$ cat src/rtl/cpu_pkg.sv
// Shared MEM-stage types: FSM state encoding, MEM/WB record and its bubble value.
package cpu_pkg;

  typedef enum logic [1:0] {
    IDLE = 2'd0,
    BUSY = 2'd1,
    DONE = 2'd2
  } mau_state_e;

  typedef struct packed {
    logic        reg_write;
    logic        mem_to_reg;
    logic [31:0] mem_data;
    logic [31:0] alu_result;
    logic [4:0]  rd;
  } mem_wb_t;

  localparam mem_wb_t MEM_WB_BUBBLE = '{
    reg_write:  1'b0,
    mem_to_reg: 1'b0,
    mem_data:   32'd0,
    alu_result: 32'd0,
    rd:         5'd0
  };

  localparam int CNT_W = 8;

  function automatic logic word_aligned(input logic [1:0] addr_lo);
    return addr_lo == 2'b00;
  endfunction

endpackage

$ cat src/rtl/mem_access_unit_if.sv
// Request/acknowledge data-memory port between the MEM stage and data memory.
interface mem_access_unit_if;
  logic        Mem_Req;
  logic        Mem_We;
  logic [31:0] Mem_Addr;
  logic [31:0] Mem_WData;
  logic        Mem_Ack;
  logic [31:0] Mem_RData;

  modport master (
    output Mem_Req, Mem_We, Mem_Addr, Mem_WData,
    input  Mem_Ack, Mem_RData
  );

  modport slave (
    input  Mem_Req, Mem_We, Mem_Addr, Mem_WData,
    output Mem_Ack, Mem_RData
  );
endinterface

$ cat src/rtl/mem_wb_reg.sv
// MEM/WB pipeline register; bubble selects the all-zero record instead of wb_in.
module mem_wb_reg
  import cpu_pkg::*;
(
  input  logic    clk,
  input  logic    rst_n,
  input  logic    bubble,
  input  mem_wb_t wb_in,
  output mem_wb_t wb_q
);

  mem_wb_t wb_d;

  always_comb begin
    wb_d = bubble ? MEM_WB_BUBBLE : wb_in;
  end

  always_ff @(posedge clk or negedge rst_n) begin
    if (!rst_n) begin
      wb_q <= MEM_WB_BUBBLE;
    end else begin
      wb_q <= wb_d;
    end
  end

endmodule

$ cat src/rtl/mem_access_unit.sv
// MEM-stage controller: branch/jump redirect, stalling load/store over a
// req/ack data-memory port with timeout, and the MEM/WB register.
module mem_access_unit
  import cpu_pkg::*;
#(
  parameter int MAX_WAIT = 15
) (
  input  logic               Clk,
  input  logic               Rst,
  input  logic               RegWrite_In,
  input  logic               MemToReg_In,
  input  logic               Branch_In,
  input  logic               MemRead_In,
  input  logic               MemWrite_In,
  input  logic               Jump_In,
  input  logic [31:0]        JumpAddr_In,
  input  logic [31:0]        BranchAddr_In,
  input  logic [31:0]        ALUResult_In,
  input  logic [31:0]        ReadData2_In,
  input  logic               ALUZero_In,
  input  logic [4:0]         Rd_In,
  mem_access_unit_if.master  mem,
  output logic               Stall,
  output logic               PCSrc,
  output logic [31:0]        PCTarget,
  output logic               RegWrite_Out,
  output logic               MemToReg_Out,
  output logic [31:0]        MemData_Out,
  output logic [31:0]        ALUResult_Out,
  output logic [4:0]         Rd_Out,
  output logic               MisalignErr,
  output logic               TimeoutErr
);

  localparam logic [CNT_W-1:0] CNT_LAST = CNT_W'(MAX_WAIT - 1);

  mau_state_e       state_q, state_d;
  logic             req_q, req_d;
  logic             we_q, we_d;
  logic [31:0]      addr_q, addr_d;
  logic [31:0]      wdata_q, wdata_d;
  logic [31:0]      rdata_q, rdata_d;
  logic [CNT_W-1:0] cnt_q, cnt_d;
  logic             abort_q, abort_d;
  logic             mis_err_q, mis_err_d;
  logic             to_err_q, to_err_d;

  logic             mem_op;
  logic             aligned;
  logic             wb_bubble;
  mem_wb_t          wb_in;
  mem_wb_t          wb_q;

  assign mem_op   = MemRead_In | MemWrite_In;
  assign aligned  = word_aligned(ALUResult_In[1:0]);

  assign PCSrc    = Jump_In | (Branch_In & ALUZero_In);
  assign PCTarget = Jump_In ? JumpAddr_In : BranchAddr_In;

  // DONE never stalls, so the held instruction leaves EX/MEM and cannot re-issue.
  assign Stall    = (state_q == BUSY) || ((state_q == IDLE) && mem_op && aligned);

  always_comb begin
    state_d   = state_q;
    req_d     = req_q;
    we_d      = we_q;
    addr_d    = addr_q;
    wdata_d   = wdata_q;
    rdata_d   = rdata_q;
    cnt_d     = cnt_q;
    abort_d   = abort_q;
    mis_err_d = 1'b0;
    to_err_d  = 1'b0;
    wb_bubble = 1'b0;
    wb_in     = '{reg_write:  RegWrite_In,
                  mem_to_reg: MemToReg_In,
                  mem_data:   32'd0,
                  alu_result: ALUResult_In,
                  rd:         Rd_In};

    case (state_q)
      IDLE: begin
        if (mem_op && aligned) begin
          wb_bubble = 1'b1;
          req_d     = 1'b1;
          we_d      = MemWrite_In;
          addr_d    = ALUResult_In;
          wdata_d   = ReadData2_In;
          cnt_d     = '0;
          abort_d   = 1'b0;
          state_d   = BUSY;
        end else if (mem_op) begin
          wb_in.reg_write = 1'b0;
          mis_err_d       = 1'b1;
        end
      end
      BUSY: begin
        wb_bubble = 1'b1;
        // An ack on the last allowed cycle is checked first and so beats the timeout.
        if (mem.Mem_Ack) begin
          rdata_d = mem.Mem_RData;
          req_d   = 1'b0;
          cnt_d   = '0;
          state_d = DONE;
        end else if (cnt_q == CNT_LAST) begin
          rdata_d  = 32'd0;
          req_d    = 1'b0;
          cnt_d    = '0;
          abort_d  = 1'b1;
          to_err_d = 1'b1;
          state_d  = DONE;
        end else begin
          cnt_d = cnt_q + 1'b1;
        end
      end
      DONE: begin
        wb_in.mem_data = rdata_q;
        if (abort_q) begin
          wb_in.reg_write = 1'b0;
        end
        abort_d = 1'b0;
        state_d = IDLE;
      end
      default: begin
        state_d = IDLE;
      end
    endcase
  end

  always_ff @(posedge Clk or negedge Rst) begin
    if (!Rst) begin
      state_q   <= IDLE;
      req_q     <= 1'b0;
      we_q      <= 1'b0;
      addr_q    <= 32'd0;
      wdata_q   <= 32'd0;
      rdata_q   <= 32'd0;
      cnt_q     <= '0;
      abort_q   <= 1'b0;
      mis_err_q <= 1'b0;
      to_err_q  <= 1'b0;
    end else begin
      state_q   <= state_d;
      req_q     <= req_d;
      we_q      <= we_d;
      addr_q    <= addr_d;
      wdata_q   <= wdata_d;
      rdata_q   <= rdata_d;
      cnt_q     <= cnt_d;
      abort_q   <= abort_d;
      mis_err_q <= mis_err_d;
      to_err_q  <= to_err_d;
    end
  end

  assign mem.Mem_Req   = req_q;
  assign mem.Mem_We    = we_q;
  assign mem.Mem_Addr  = addr_q;
  assign mem.Mem_WData = wdata_q;
  assign MisalignErr   = mis_err_q;
  assign TimeoutErr    = to_err_q;

  mem_wb_reg u_mem_wb_reg (
    .clk    (Clk),
    .rst_n  (Rst),
    .bubble (wb_bubble),
    .wb_in  (wb_in),
    .wb_q   (wb_q)
  );

  assign RegWrite_Out  = wb_q.reg_write;
  assign MemToReg_Out  = wb_q.mem_to_reg;
  assign MemData_Out   = wb_q.mem_data;
  assign ALUResult_Out = wb_q.alu_result;
  assign Rd_Out        = wb_q.rd;

endmodule

$ cat src/flat_wrapper.sv
// flat-port wrapper written by rule: the top's interface ports become plain ports
module mem_access_unit_flat import cpu_pkg::*;
#(
  parameter int MAX_WAIT = 15
)
  (Clk, Rst, RegWrite_In, MemToReg_In, Branch_In, MemRead_In, MemWrite_In, Jump_In, JumpAddr_In, BranchAddr_In, ALUResult_In, ReadData2_In, ALUZero_In, Rd_In, Stall, PCSrc, PCTarget, RegWrite_Out, MemToReg_Out, MemData_Out, ALUResult_Out, Rd_Out, MisalignErr, TimeoutErr, mem_Mem_Req, mem_Mem_We, mem_Mem_Addr, mem_Mem_WData, mem_Mem_Ack, mem_Mem_RData);
  mem_access_unit_if mem_i ();
  input  logic Clk;
  input  logic Rst;
  input  logic RegWrite_In;
  input  logic MemToReg_In;
  input  logic Branch_In;
  input  logic MemRead_In;
  input  logic MemWrite_In;
  input  logic Jump_In;
  input  logic [31:0] JumpAddr_In;
  input  logic [31:0] BranchAddr_In;
  input  logic [31:0] ALUResult_In;
  input  logic [31:0] ReadData2_In;
  input  logic ALUZero_In;
  input  logic [4:0] Rd_In;
  output logic Stall;
  output logic PCSrc;
  output logic [31:0] PCTarget;
  output logic RegWrite_Out;
  output logic MemToReg_Out;
  output logic [31:0] MemData_Out;
  output logic [31:0] ALUResult_Out;
  output logic [4:0] Rd_Out;
  output logic MisalignErr;
  output logic TimeoutErr;
  output wire logic [$bits(mem_i.Mem_Req)-1:0] mem_Mem_Req;
  output wire logic [$bits(mem_i.Mem_We)-1:0] mem_Mem_We;
  output wire logic [$bits(mem_i.Mem_Addr)-1:0] mem_Mem_Addr;
  output wire logic [$bits(mem_i.Mem_WData)-1:0] mem_Mem_WData;
  input wire logic [$bits(mem_i.Mem_Ack)-1:0] mem_Mem_Ack;
  input wire logic [$bits(mem_i.Mem_RData)-1:0] mem_Mem_RData;
  assign mem_Mem_Req = mem_i.Mem_Req;
  assign mem_Mem_We = mem_i.Mem_We;
  assign mem_Mem_Addr = mem_i.Mem_Addr;
  assign mem_Mem_WData = mem_i.Mem_WData;
  assign mem_i.Mem_Ack = mem_Mem_Ack;
  assign mem_i.Mem_RData = mem_Mem_RData;
  mem_access_unit #(.MAX_WAIT(MAX_WAIT)) u_core (.Clk(Clk), .Rst(Rst), .RegWrite_In(RegWrite_In), .MemToReg_In(MemToReg_In), .Branch_In(Branch_In), .MemRead_In(MemRead_In), .MemWrite_In(MemWrite_In), .Jump_In(Jump_In), .JumpAddr_In(JumpAddr_In), .BranchAddr_In(BranchAddr_In), .ALUResult_In(ALUResult_In), .ReadData2_In(ReadData2_In), .ALUZero_In(ALUZero_In), .Rd_In(Rd_In), .mem(mem_i), .Stall(Stall), .PCSrc(PCSrc), .PCTarget(PCTarget), .RegWrite_Out(RegWrite_Out), .MemToReg_Out(MemToReg_Out), .MemData_Out(MemData_Out), .ALUResult_Out(ALUResult_Out), .Rd_Out(Rd_Out), .MisalignErr(MisalignErr), .TimeoutErr(TimeoutErr));
endmodule
$ cat config.mk
export PLATFORM = ihp-sg13g2
export DESIGN_NAME = mem_access_unit_flat
export DESIGN_NICKNAME = d
export VERILOG_FILES = /design/src/rtl/cpu_pkg.sv /design/src/rtl/mem_access_unit_if.sv /design/src/rtl/mem_wb_reg.sv /design/src/rtl/mem_access_unit.sv /design/src/flat_wrapper.sv
export SDC_FILE = /design/constraint.sdc
export NUM_CORES = 1
export LEC_CHECK = 0
export BUFFER_PORTS_ARGS = -buffer_cell sg13g2_buf_2
export CAP_MARGIN = 20
export CORE_UTILIZATION = 40
export CTS_CLUSTER_SIZE = 4
export DETAILED_ROUTE_END_ITERATION = 8
export PLACE_DENSITY = 0.69
export SLEW_MARGIN = 20
export SYNTH_ARGS = -nofsm -noshare
export SYNTH_HDL_FRONTEND = slang
export SYNTH_SLANG_ARGS = --single-unit
$ cat constraint.sdc
create_clock -name Clk -period 1.2 [get_ports Clk]
set_input_delay 0 -clock Clk [delete_from_list [all_inputs] [get_ports Clk]]
set_output_delay 0 -clock Clk [all_outputs]
set_load 0.01 [all_outputs]
==> Yosys cells after proc, flatten, opt, wreduce, memory -nomap -nowiden <==
Cells that the tools add are included.
{ "word_totals": {"output_inout_bits": 173, "reg_bits": 182, "in_bits": 175, "word_cells": 74} }
{ "op_classes": {"muxes": 33, "reduce_logical": 15, "n_bitwise": 3, "n_eq_ne": 7, "addsub": 1} }
{ "op_table": {"columns": ["op", "n"], "rows": [
  ["2-to-1 mux 32 bit", 4],
  ["2-to-1 mux 71 bit", 1],
  ["2-to-1 mux 8 bit", 3],
  ["2-to-1 mux 1 bit", 16],
  ["case mux 8 bit (2 select lines)", 1],
  ["adder 8 x 1 -> 8 bit, second input constant", 1],
  ["equality test 8 x 4 -> 1 bit, second input constant", 1],
  ["AND reduction 2 bit", 4],
  ["2-to-1 mux 2 bit", 3],
  ["!= test 2 bit, second input constant", 3],
  ["case mux 1 bit (2 select lines)", 3],
  ["logical NOT 2 bit", 2],
  ["case mux 2 bit (2 select lines)", 1],
  ["AND reduction 4 bit", 1],
  ["nonzero test 2 bit", 2],
  ["logical AND 1 bit", 3],
  ["!= test 3 bit, second input constant", 1],
  ["case mux 1 bit (3 select lines)", 1],
  ["AND reduction 3 bit", 1],
  ["nonzero test 3 bit", 1],
  ["equality test 2 x 1 -> 1 bit, second input constant", 1],
  ["equality test 2 bit, second input constant", 1],
  ["OR 1 bit", 2],
  ["AND 1 bit", 1],
  ["logical OR 1 bit", 1]
]} }

==> Depth between registers and ports, before layout <==
Gate-level depths: netlist of run 1.
{ "depth": {"depth_word": 5, "depth_mapped": 8, "depth_no_buf": 4} }

==> Modules after synthesis <==
Synthesis of run 1 repeated with hierarchy kept, for this count alone.
{ "unflattened": {"hier_cells": 552, "hier_area_um2": 13664.8} }
{ "modules_own_cells": {"columns": ["module", "area_each_um2", "instances", "cells_each", "seq_area_each_um2"], "rows": [
  ["mem_access_unit", 8925.6, 1, 402, 5437.8],
  ["mem_wb_reg", 4739.2, 1, 150, 3478.2]
]} }

==> Worst setup path before layout of run 1 <==
No wires, ideal clock.
{ "synth_timing": {"path_type": "reg2reg", "startpoint": "reg u_core.cnt_q[4]", "endpoint": "reg u_core.rdata_q[10]", "arrival_time_ps": 861, "setup_ps": 121, "required_time_ps": 1079, "path_stages_with_launch": 8, "n_path_buf": 3, "slack_ps": 218, "synth_period_minus_slack_ps": 982, "path_cell_list": "dfrbpq_1 > nor4_2 > nand4_1 > buf_4 > a21oi_2 > buf_8 > buf_16 > o21ai_1"} }
{ "synth_via": {"elab_chain_len": 3} }
{ "synth_rtl": {"columns": ["element", "line", "source"], "rows": [
  ["start: declaration", "mem_access_unit.sv:43", "logic [CNT_W-1:0] cnt_q, cnt_d;"],
  ["start signal: assignment", "mem_access_unit.sv:149", "cnt_q <= cnt_d;"],
  ["equality test 8 x 4 -> 1 bit", "mem_access_unit.sv:105", "end else if (cnt_q == CNT_LAST) begin"],
  ["nonzero test 2 bit (no line)", null, null],
  ["AND reduction 2 bit (no line)", null, null],
  ["end signal: assignment", "mem_access_unit.sv:148", "rdata_q <= rdata_d;"],
  ["end: declaration", "mem_access_unit.sv:42", "logic [31:0] rdata_q, rdata_d;"]
]} }
Every way passes these cells.
A chain may end at the register's enable or synchronous reset.

==> Final worst setup path of run 1 <==
{ "layout_timing": {"startpoint": "reg u_core.cnt_q[1]", "endpoint": "reg u_core.rdata_q[3]"} }
The elaborated chain is that of the path after synthesis.

==> impl_metrics.csv, run 1 <==
group,metric,value,unit
status,status,"complete, but fails checks",
status,violations,"max-fanout violations",
clocking,clock_latency,370,ps
setup_path,critPathMaxFanout,8,
sta,fin_hold_ws,159,ps
global_route,antenna_found_initial,0,
clocking,cts_tree,"done",
hold_path,hp-class,"input pin to flip-flop",
synthesis,syn_nets,717,
synthesis,synth_area_leaders,"dfrbpq_1, mux2_1, o21ai_1",
finish,final_layout_size_suffix_gt1_share,39.4,%
clocking,root_buffer,"buf_8",
setup_path,worstReg2RegStart,"u_core.cnt_q[1]",
setup_path,worstReg2RegEnd,"u_core.rdata_q[3]",
sta,rsz0062_at_grt,"yes",
floorplan,pin_count,348,
synthesis,synth-seq-area-share,67.6,%
synthesis,synth_top_area_share,67.6,%
setup_path,cp.arrival,1360,ps
global_route,grt_overflow,0,
synthesis,yosysMostFrequentCell,"dfrbpq_1",
synthesis,synth_top_flop_cell,"dfrbpq_1",
detailed_routing,routed_via_density,5.26,
detailed_routing,drc,0,
floorplan,die_h,217,µm
setup_path,cp-start-kind,"flip-flop",
clocking,cts_buffers,49,
setup_path,worst_r2r_path_depth,6,
clocking,cts_sinks,182,
detailed_routing,wire_per_inst,31.6,µm
pwr,power.leakage,962,nW
global_route,grt_pass1_wl,51900,µm
finish,fillers,1477,
placed_design,place_congestion,0.652,
floorplan,die_area,46900,µm²
sta,period_share,93.7,%
finish,n_antenna_cell,0,
synthesis,netlist_instances,542,
pwr,p_per_area,928,nW/µm²
sta,worstMarginPinSlew,234,ps
finish,synthToLayoutAreaGrowth,52.0,%
synthesis,ys_ff_latch,182,
setup_path,crit_path_end,"u_core.rdata_q[3]",
clocking,cts.path.max_buffers,3,
clocking,cts_htree_levels,5,
detailed_routing,dr.pass1.iters,6,
detailed_routing,drt_iter0_drc,270,
floorplan,taps,0,
setup_path,critPathCaptureType,"flip-flop",
sta,setup_viol,0,
placed_design,portBuffers,347,
setup_path,rrSetupSlack,80,ps
sta,slew_violations,0,
run,cap_violations,0,
setup_path,crit_start,"u_core.cnt_q[1]",
synthesis,synth_cell_type_count,30,
finish,final_cells,1113,
floorplan,core-area,32100,µm²
detailed_routing,final_antenna_net_count,0,
setup_path,critPathRequiredTime,1440,ps
sta,final_hold_viol_count,0,
synthesis,ys_top_cells_by_count,"dfrbpq_1, mux2_1, o21ai_1, nor2b_1",
setup_path,critPathKind,"flip-flop to flip-flop",
synthesis,yosys.area.top_type,"dfrbpq_1",
floorplan,die_x,217,µm
pwr,vdd_ir_drop_max,0.0106,V
placed_design,dp_slack,50.3,ps
global_route,track_usage,9.83,%
sta,final.setup.worst_slack,75.1,ps
placed_design,hpwl,24800,µm
sta,tns,0,ps
floorplan,rows,47,
sta,layout_min_cycle_time,1120,ps
sta,max_slew_margin,90.7,%
global_route,grt_start_max_net_pins,17,
synthesis,yosys_warnings,1,
finish,nNetsFinal,1280,
detailed_routing,vias,5857,
floorplan,initial_utilization,41.0,%
global_route,grt_pass1_vias,6437,
sta,drv_fanout,1,
synthesis,syn_area,13200,µm²
detailed_routing,wirelength,35200,µm
clocking,cts.clk_slew.worst_paths,30,ps
sta,clock.fmax,889,MHz
placed_design,dp.cells,943,
sta,finalClockSkew,11.5,ps
synthesis,syn_area_per_cell,24.3,µm²
finish,utilization,62.3,%
-- metal layers --
layer / vias up / global-route usage, % / wire length (µm)
Metal3: 85 / 16.6 / 17100
Metal2: 2690 / 23.1 / 17300
Metal4: 0 / 0.289 / 737
Metal5: - / 0 / 0
Metal1: 3082 / - / -
-- cell usage in the layout (no fill, tap or decap) --
cell             n
nand2b_1         4
nand2_1         36
nor4_2           1
nor3_1           1
nand3_1         10
a21oi_1          4
nor4_1           1
nor2_1           2
nand4_1          3
buf_8           46
inv_1           44
buf_16          16
or2_1            1
a21o_1           1
nor2b_2          1
a21oi_2          2
nand3b_1         1
and4_1           1
and2_1          36
buf_4            7
xor2_1           2
buf_2          360
nor2_2           5
o21ai_1         43
or3_1            3
a22oi_1          1
mux2_1          95
dlygate4sd3_1  108
buf_1           57
dfrbpq_1       181
nor2b_1         39
dfrbpq_2         1
-- cells by family (layout without fill, tap and decap cells) --
group	count (synthesis)	in the layout	share of synthesized area, %
flip-flops	182	182	67.6
AO/OA/AOI/OAI	51	51	3.63
multiplexers	95	95	13.1
AND/OR/NAND/NOR	145	145	9.85
buffers and inverters	67	638	5.64
XOR/XNOR	2	2	0.220
-- worst min-delay path by stage --
stage | start | to | depth (start not counted)
after detailed placement | Rd_In[3] | u_core.u_mem_wb_reg.wb_q[3] | 2
after CTS | ALUResult_In[16] | u_core.u_mem_wb_reg.wb_q[21] | 3
after global placement | Rd_In[3] | u_core.u_mem_wb_reg.wb_q[3] | 2
after global routing | ALUResult_In[29] | u_core.u_mem_wb_reg.wb_q[34] | 3
after floorplan | ALUResult_In[0] | u_core.u_mem_wb_reg.wb_q[5] | 1
final | MemToReg_In | u_core.u_mem_wb_reg.wb_q[69] | 3
-- repair_timing --
action                                  4_1_cts  5_1_grt
pin swaps                                     1        4
endpoints found under the setup margin        1       47
hold buffers                                108        0
endpoints found under the hold margin       149        0
setup buffers                                 1        3
resized for setup                             0        6
-- worst max-delay path: stages (launching register included) --
cell	delay, ps
dfrbpq_1	220
nor2b_2	140
nand4_1	180
a21oi_2	160
buf_8	110
buf_4	110
o21ai_1	80
-- report_power, final --
group / internal, W / switching, W
Combinational: 0.00143 / 0.00113
Clock: 0.00398 / 0.00194
Sequential: 0.00972 / 0.000387
-- state kept, by name (all words and copies together) (netlist names) --
name	count
u_core.mem.Mem_Req	1
u_core.mem.Mem_Addr	32
u_core.MisalignErr	1
u_core.rdata_q	32
u_core.abort_q	1
u_core.state_q	2
u_core.cnt_q	8
u_core.mem.Mem_We	1
u_core.mem.Mem_WData	32
u_core.TimeoutErr	1
u_core.u_mem_wb_reg.wb_q	71
-- through the flow --
step	total power, W	cell area, µm²
detailed placement	0.0124	16700
CTS	0.0186	20000
global placement	0.0124	16700
finish	0.0186	20000
floorplan	0.0112	13200
global route	0.0192	20000
-- layout make-up --
cell class              instances  area [µm²]  area share [%]
inverters                      34         185           0.923
clock buffers                  49        1500            7.50
repair buffers                545        5850            29.2
flip-flops and latches        182        8920            44.5
multi-input cells             293        3530            17.6
clock inverters                10        54.4           0.272
Power figures use the tool's default switching activity.
==> run 2, diff against run 1 <==
--- a/config.mk
+++ b/config.mk
@@ -7,10 +7,11 @@
 export LEC_CHECK = 0
 export BUFFER_PORTS_ARGS = -buffer_cell sg13g2_buf_2
 export CAP_MARGIN = 20
+export CORE_ASPECT_RATIO = 0.7
 export CORE_UTILIZATION = 40
 export CTS_CLUSTER_SIZE = 4
 export DETAILED_ROUTE_END_ITERATION = 8
-export PLACE_DENSITY = 0.69
+export PLACE_DENSITY = 0.7
 export SLEW_MARGIN = 20
 export SYNTH_ARGS = -nofsm -noshare
 export SYNTH_HDL_FRONTEND = slang
==> impl_metrics.csv, run 2 (synthesized netlist as in run 1, its figures left out) <==
group,metric,value,unit
detailed_routing,dr.pass1.iters,4,
setup_path,critPathMaxFanout,8,
setup_path,cp.arrival,1390,ps
finish,utilization,62.8,%
detailed_routing,drc,0,
detailed_routing,wl_metal2,19700,µm
finish,final_common_cell,"buf_2",
global_route,grt_pass1_wl,49700,µm
clocking,cts_tree,"done",
clocking,cts.path.max_buffers,3,
detailed_routing,wirelength,34300,µm
setup_path,crit_family,"buffers and inverters",
global_route,antenna_found_initial,0,
pwr,p_sw,0.00335,W
finish,multi_input_area,3530,µm²
global_route,grt_pass1_vias,6456,
floorplan,die_x,252,µm
placed_design,hpwl,25500,µm
global_route,grt_start_max_net_pins,17,
sta,period_share,95.0,%
detailed_routing,final_antenna_net_count,0,
status,violations,"max-fanout violations",
finish,final_layout_size_suffix_gt1_share,40.2,%
pwr,p_per_area,922,nW/µm²
detailed_routing,vias,5917,
pwr,p_seq_share,54.5,%
placed_design,placed_cell_area,16700,µm²
floorplan,rows,39,
pwr,power.leakage,942,nW
finish,n_antenna_cell,0,
floorplan,taps,0,
global_route,grt_overflow,0,
detailed_routing,dr_wl_metal3,14200,µm
sta,finalClockSkew,5.57,ps
sta,worstMarginPinSlew,229,ps
pwr,p_sw_share,18.1,%
placed_design,dp.cells,943,
floorplan,initial_utilization,41.3,%
setup_path,critPathRequiredTime,1450,ps
global_route,track_usage,9.40,%
sta,setup_viol,0,
finish,final_cell_area,20100,µm²
finish,fillers,1490,
setup_path,critPathSlowestCell,"dfrbpq_1",
detailed_routing,drt_iter0_drc,323,
detailed_routing,wl_metal4,447,µm
clocking,cts_htree_levels,5,
clocking,cts.clk_slew.worst_paths,30,ps
status,status,"complete, but fails checks",
setup_path,cp-start-kind,"flip-flop",
pwr,power_frac_comb,13.7,%
setup_path,cp_slowest_stage_delay,230,ps
finish,nNetsFinal,1285,
sta,max_slew_margin,90.9,%
clocking,cts_buffers,49,
floorplan,die_h,187,µm
finish,largest_register_ffs,71,
pwr,clkPwrFrac,31.8,%
finish,seqCellArea,8920,µm²
floorplan,die_area,47100,µm²
floorplan,pin_count,348,
sta,final.setup.worst_slack,59.5,ps
detailed_routing,routed_via_density,5.29,
finish,top_register,"u_core.u_mem_wb_reg.wb_q",
floorplan,core-area,31900,µm²
sta,drv_fanout,1,
clocking,cts_sinks,182,
finish,final_cell_mix,"buf_2, dfrbpq_1, dlygate4sd3_1",
setup_path,crit_top_cell,"buf_2",
sta,final_hold_viol_count,0,
sta,layout_min_cycle_time,1140,ps
sta,slew_violations,0,
hold_path,hp-class,"input pin to flip-flop",
sta,fin_hold_ws,170,ps
run,cap_violations,0,
clocking,root_buffer,"buf_8",
pwr,vdd_ir_drop_max,0.00855,V
finish,synthToLayoutAreaGrowth,52.0,%
pwr,p_int,0.0151,W
placed_design,dp_slack,-86.6,ps
setup_path,crit_buf_inv,4,
clocking,clock_latency,370,ps
setup_path,critPathKind,"flip-flop to flip-flop",
detailed_routing,wire_per_inst,30.7,µm
finish,final_cells,1118,
setup_path,crit_chain,"nor2_2, nand3_1, buf_2, buf_4, buf_8, buf_2, mux2_1",
placed_design,portBuffers,347,
sta,clock.fmax,877,MHz
placed_design,place_congestion,0.682,
setup_path,critPathCaptureType,"flip-flop",
==> run 2: cell types whose count changed in the layout (fill, tap and decap cells not counted) <==
cell      change
dfrbpq_2      -1
buf_8         -3
buf_1         -6
buf_2        +14
dfrbpq_1      +1
==> run 2: metal layers <==
| metal | GRT usage [%] | vias up | share of wire, % |
|---|---|---|---|
| Metal1 | - | 3088 | - |
| Metal2 | 24.8 | 2757 | 57 |
| Metal3 | 14.2 | 72 | 41 |
| Metal4 | 0 | 0 | 1.3 |
| Metal5 | 0 | - | 0 |
==> run 2: repair_timing <==
action,CTS,global route
cloned,0,0
setup buffers,2,6
hold endpoints to repair,155,0
endpoints found under the setup margin,9,32
hold buffers,108,0
gates resized for setup,0,1
pin swaps,2,1
==> run 2: worst min-delay path, stage by stage <==
cell           delay, ps
dlygate4sd3_1        360
buf_2                 80
nor2b_1               60
==> run 2: metrics by stage <==
| stage | power, W | TNS [ps] |
|---|---|---|
| after global routing | 0.0191 | -10.4 |
| after floorplan | 0.0112 | 0 |
| after detailed placement | 0.0124 | -648 |
| after CTS | 0.0185 | 0 |
| final | 0.0185 | 0 |
| after global placement | 0.0124 | 0 |
==> run 2: worst paths after layout <==
check                                         from                      endpoint  slack, ps  cells after the start
worst max-delay path             u_core.state_q[0]       u_core.mem.Mem_WData[9]         60                      7
worst min-delay path              ALUResult_In[22]  u_core.u_mem_wb_reg.wb_q[27]        170                      3
worst max register to register   u_core.state_q[0]       u_core.mem.Mem_WData[9]         60                      7
worst min register to register  u_core.rdata_q[12]  u_core.u_mem_wb_reg.wb_q[49]        270                      1
max in group asynchronous                      Rst  u_core.u_mem_wb_reg.wb_q[20]        460                      5
min in group asynchronous                      Rst      u_core.mem.Mem_WData[17]        260                      2
==> run 2: power groups by stage <==
stage               registers (W)  clock network, W  logic [W]
detailed placement         0.0101                 0    0.00228
finish                     0.0101           0.00588    0.00253
floorplan                  0.0102                 0   0.000942
global route               0.0102           0.00620    0.00273
global placement           0.0101                 0    0.00226
CTS                        0.0101           0.00594    0.00252
==> run 2: area by class of cell <==
| cell class | instances | share of cell area, % |
|---|---|---|
| inverters | 34 | 0.923 |
| clock buffers | 49 | 7.50 |
| multi-input cells | 293 | 17.6 |
| clock inverters | 10 | 0.271 |
| flip-flops and latches | 182 | 44.5 |
| repair buffers | 550 | 29.2 |
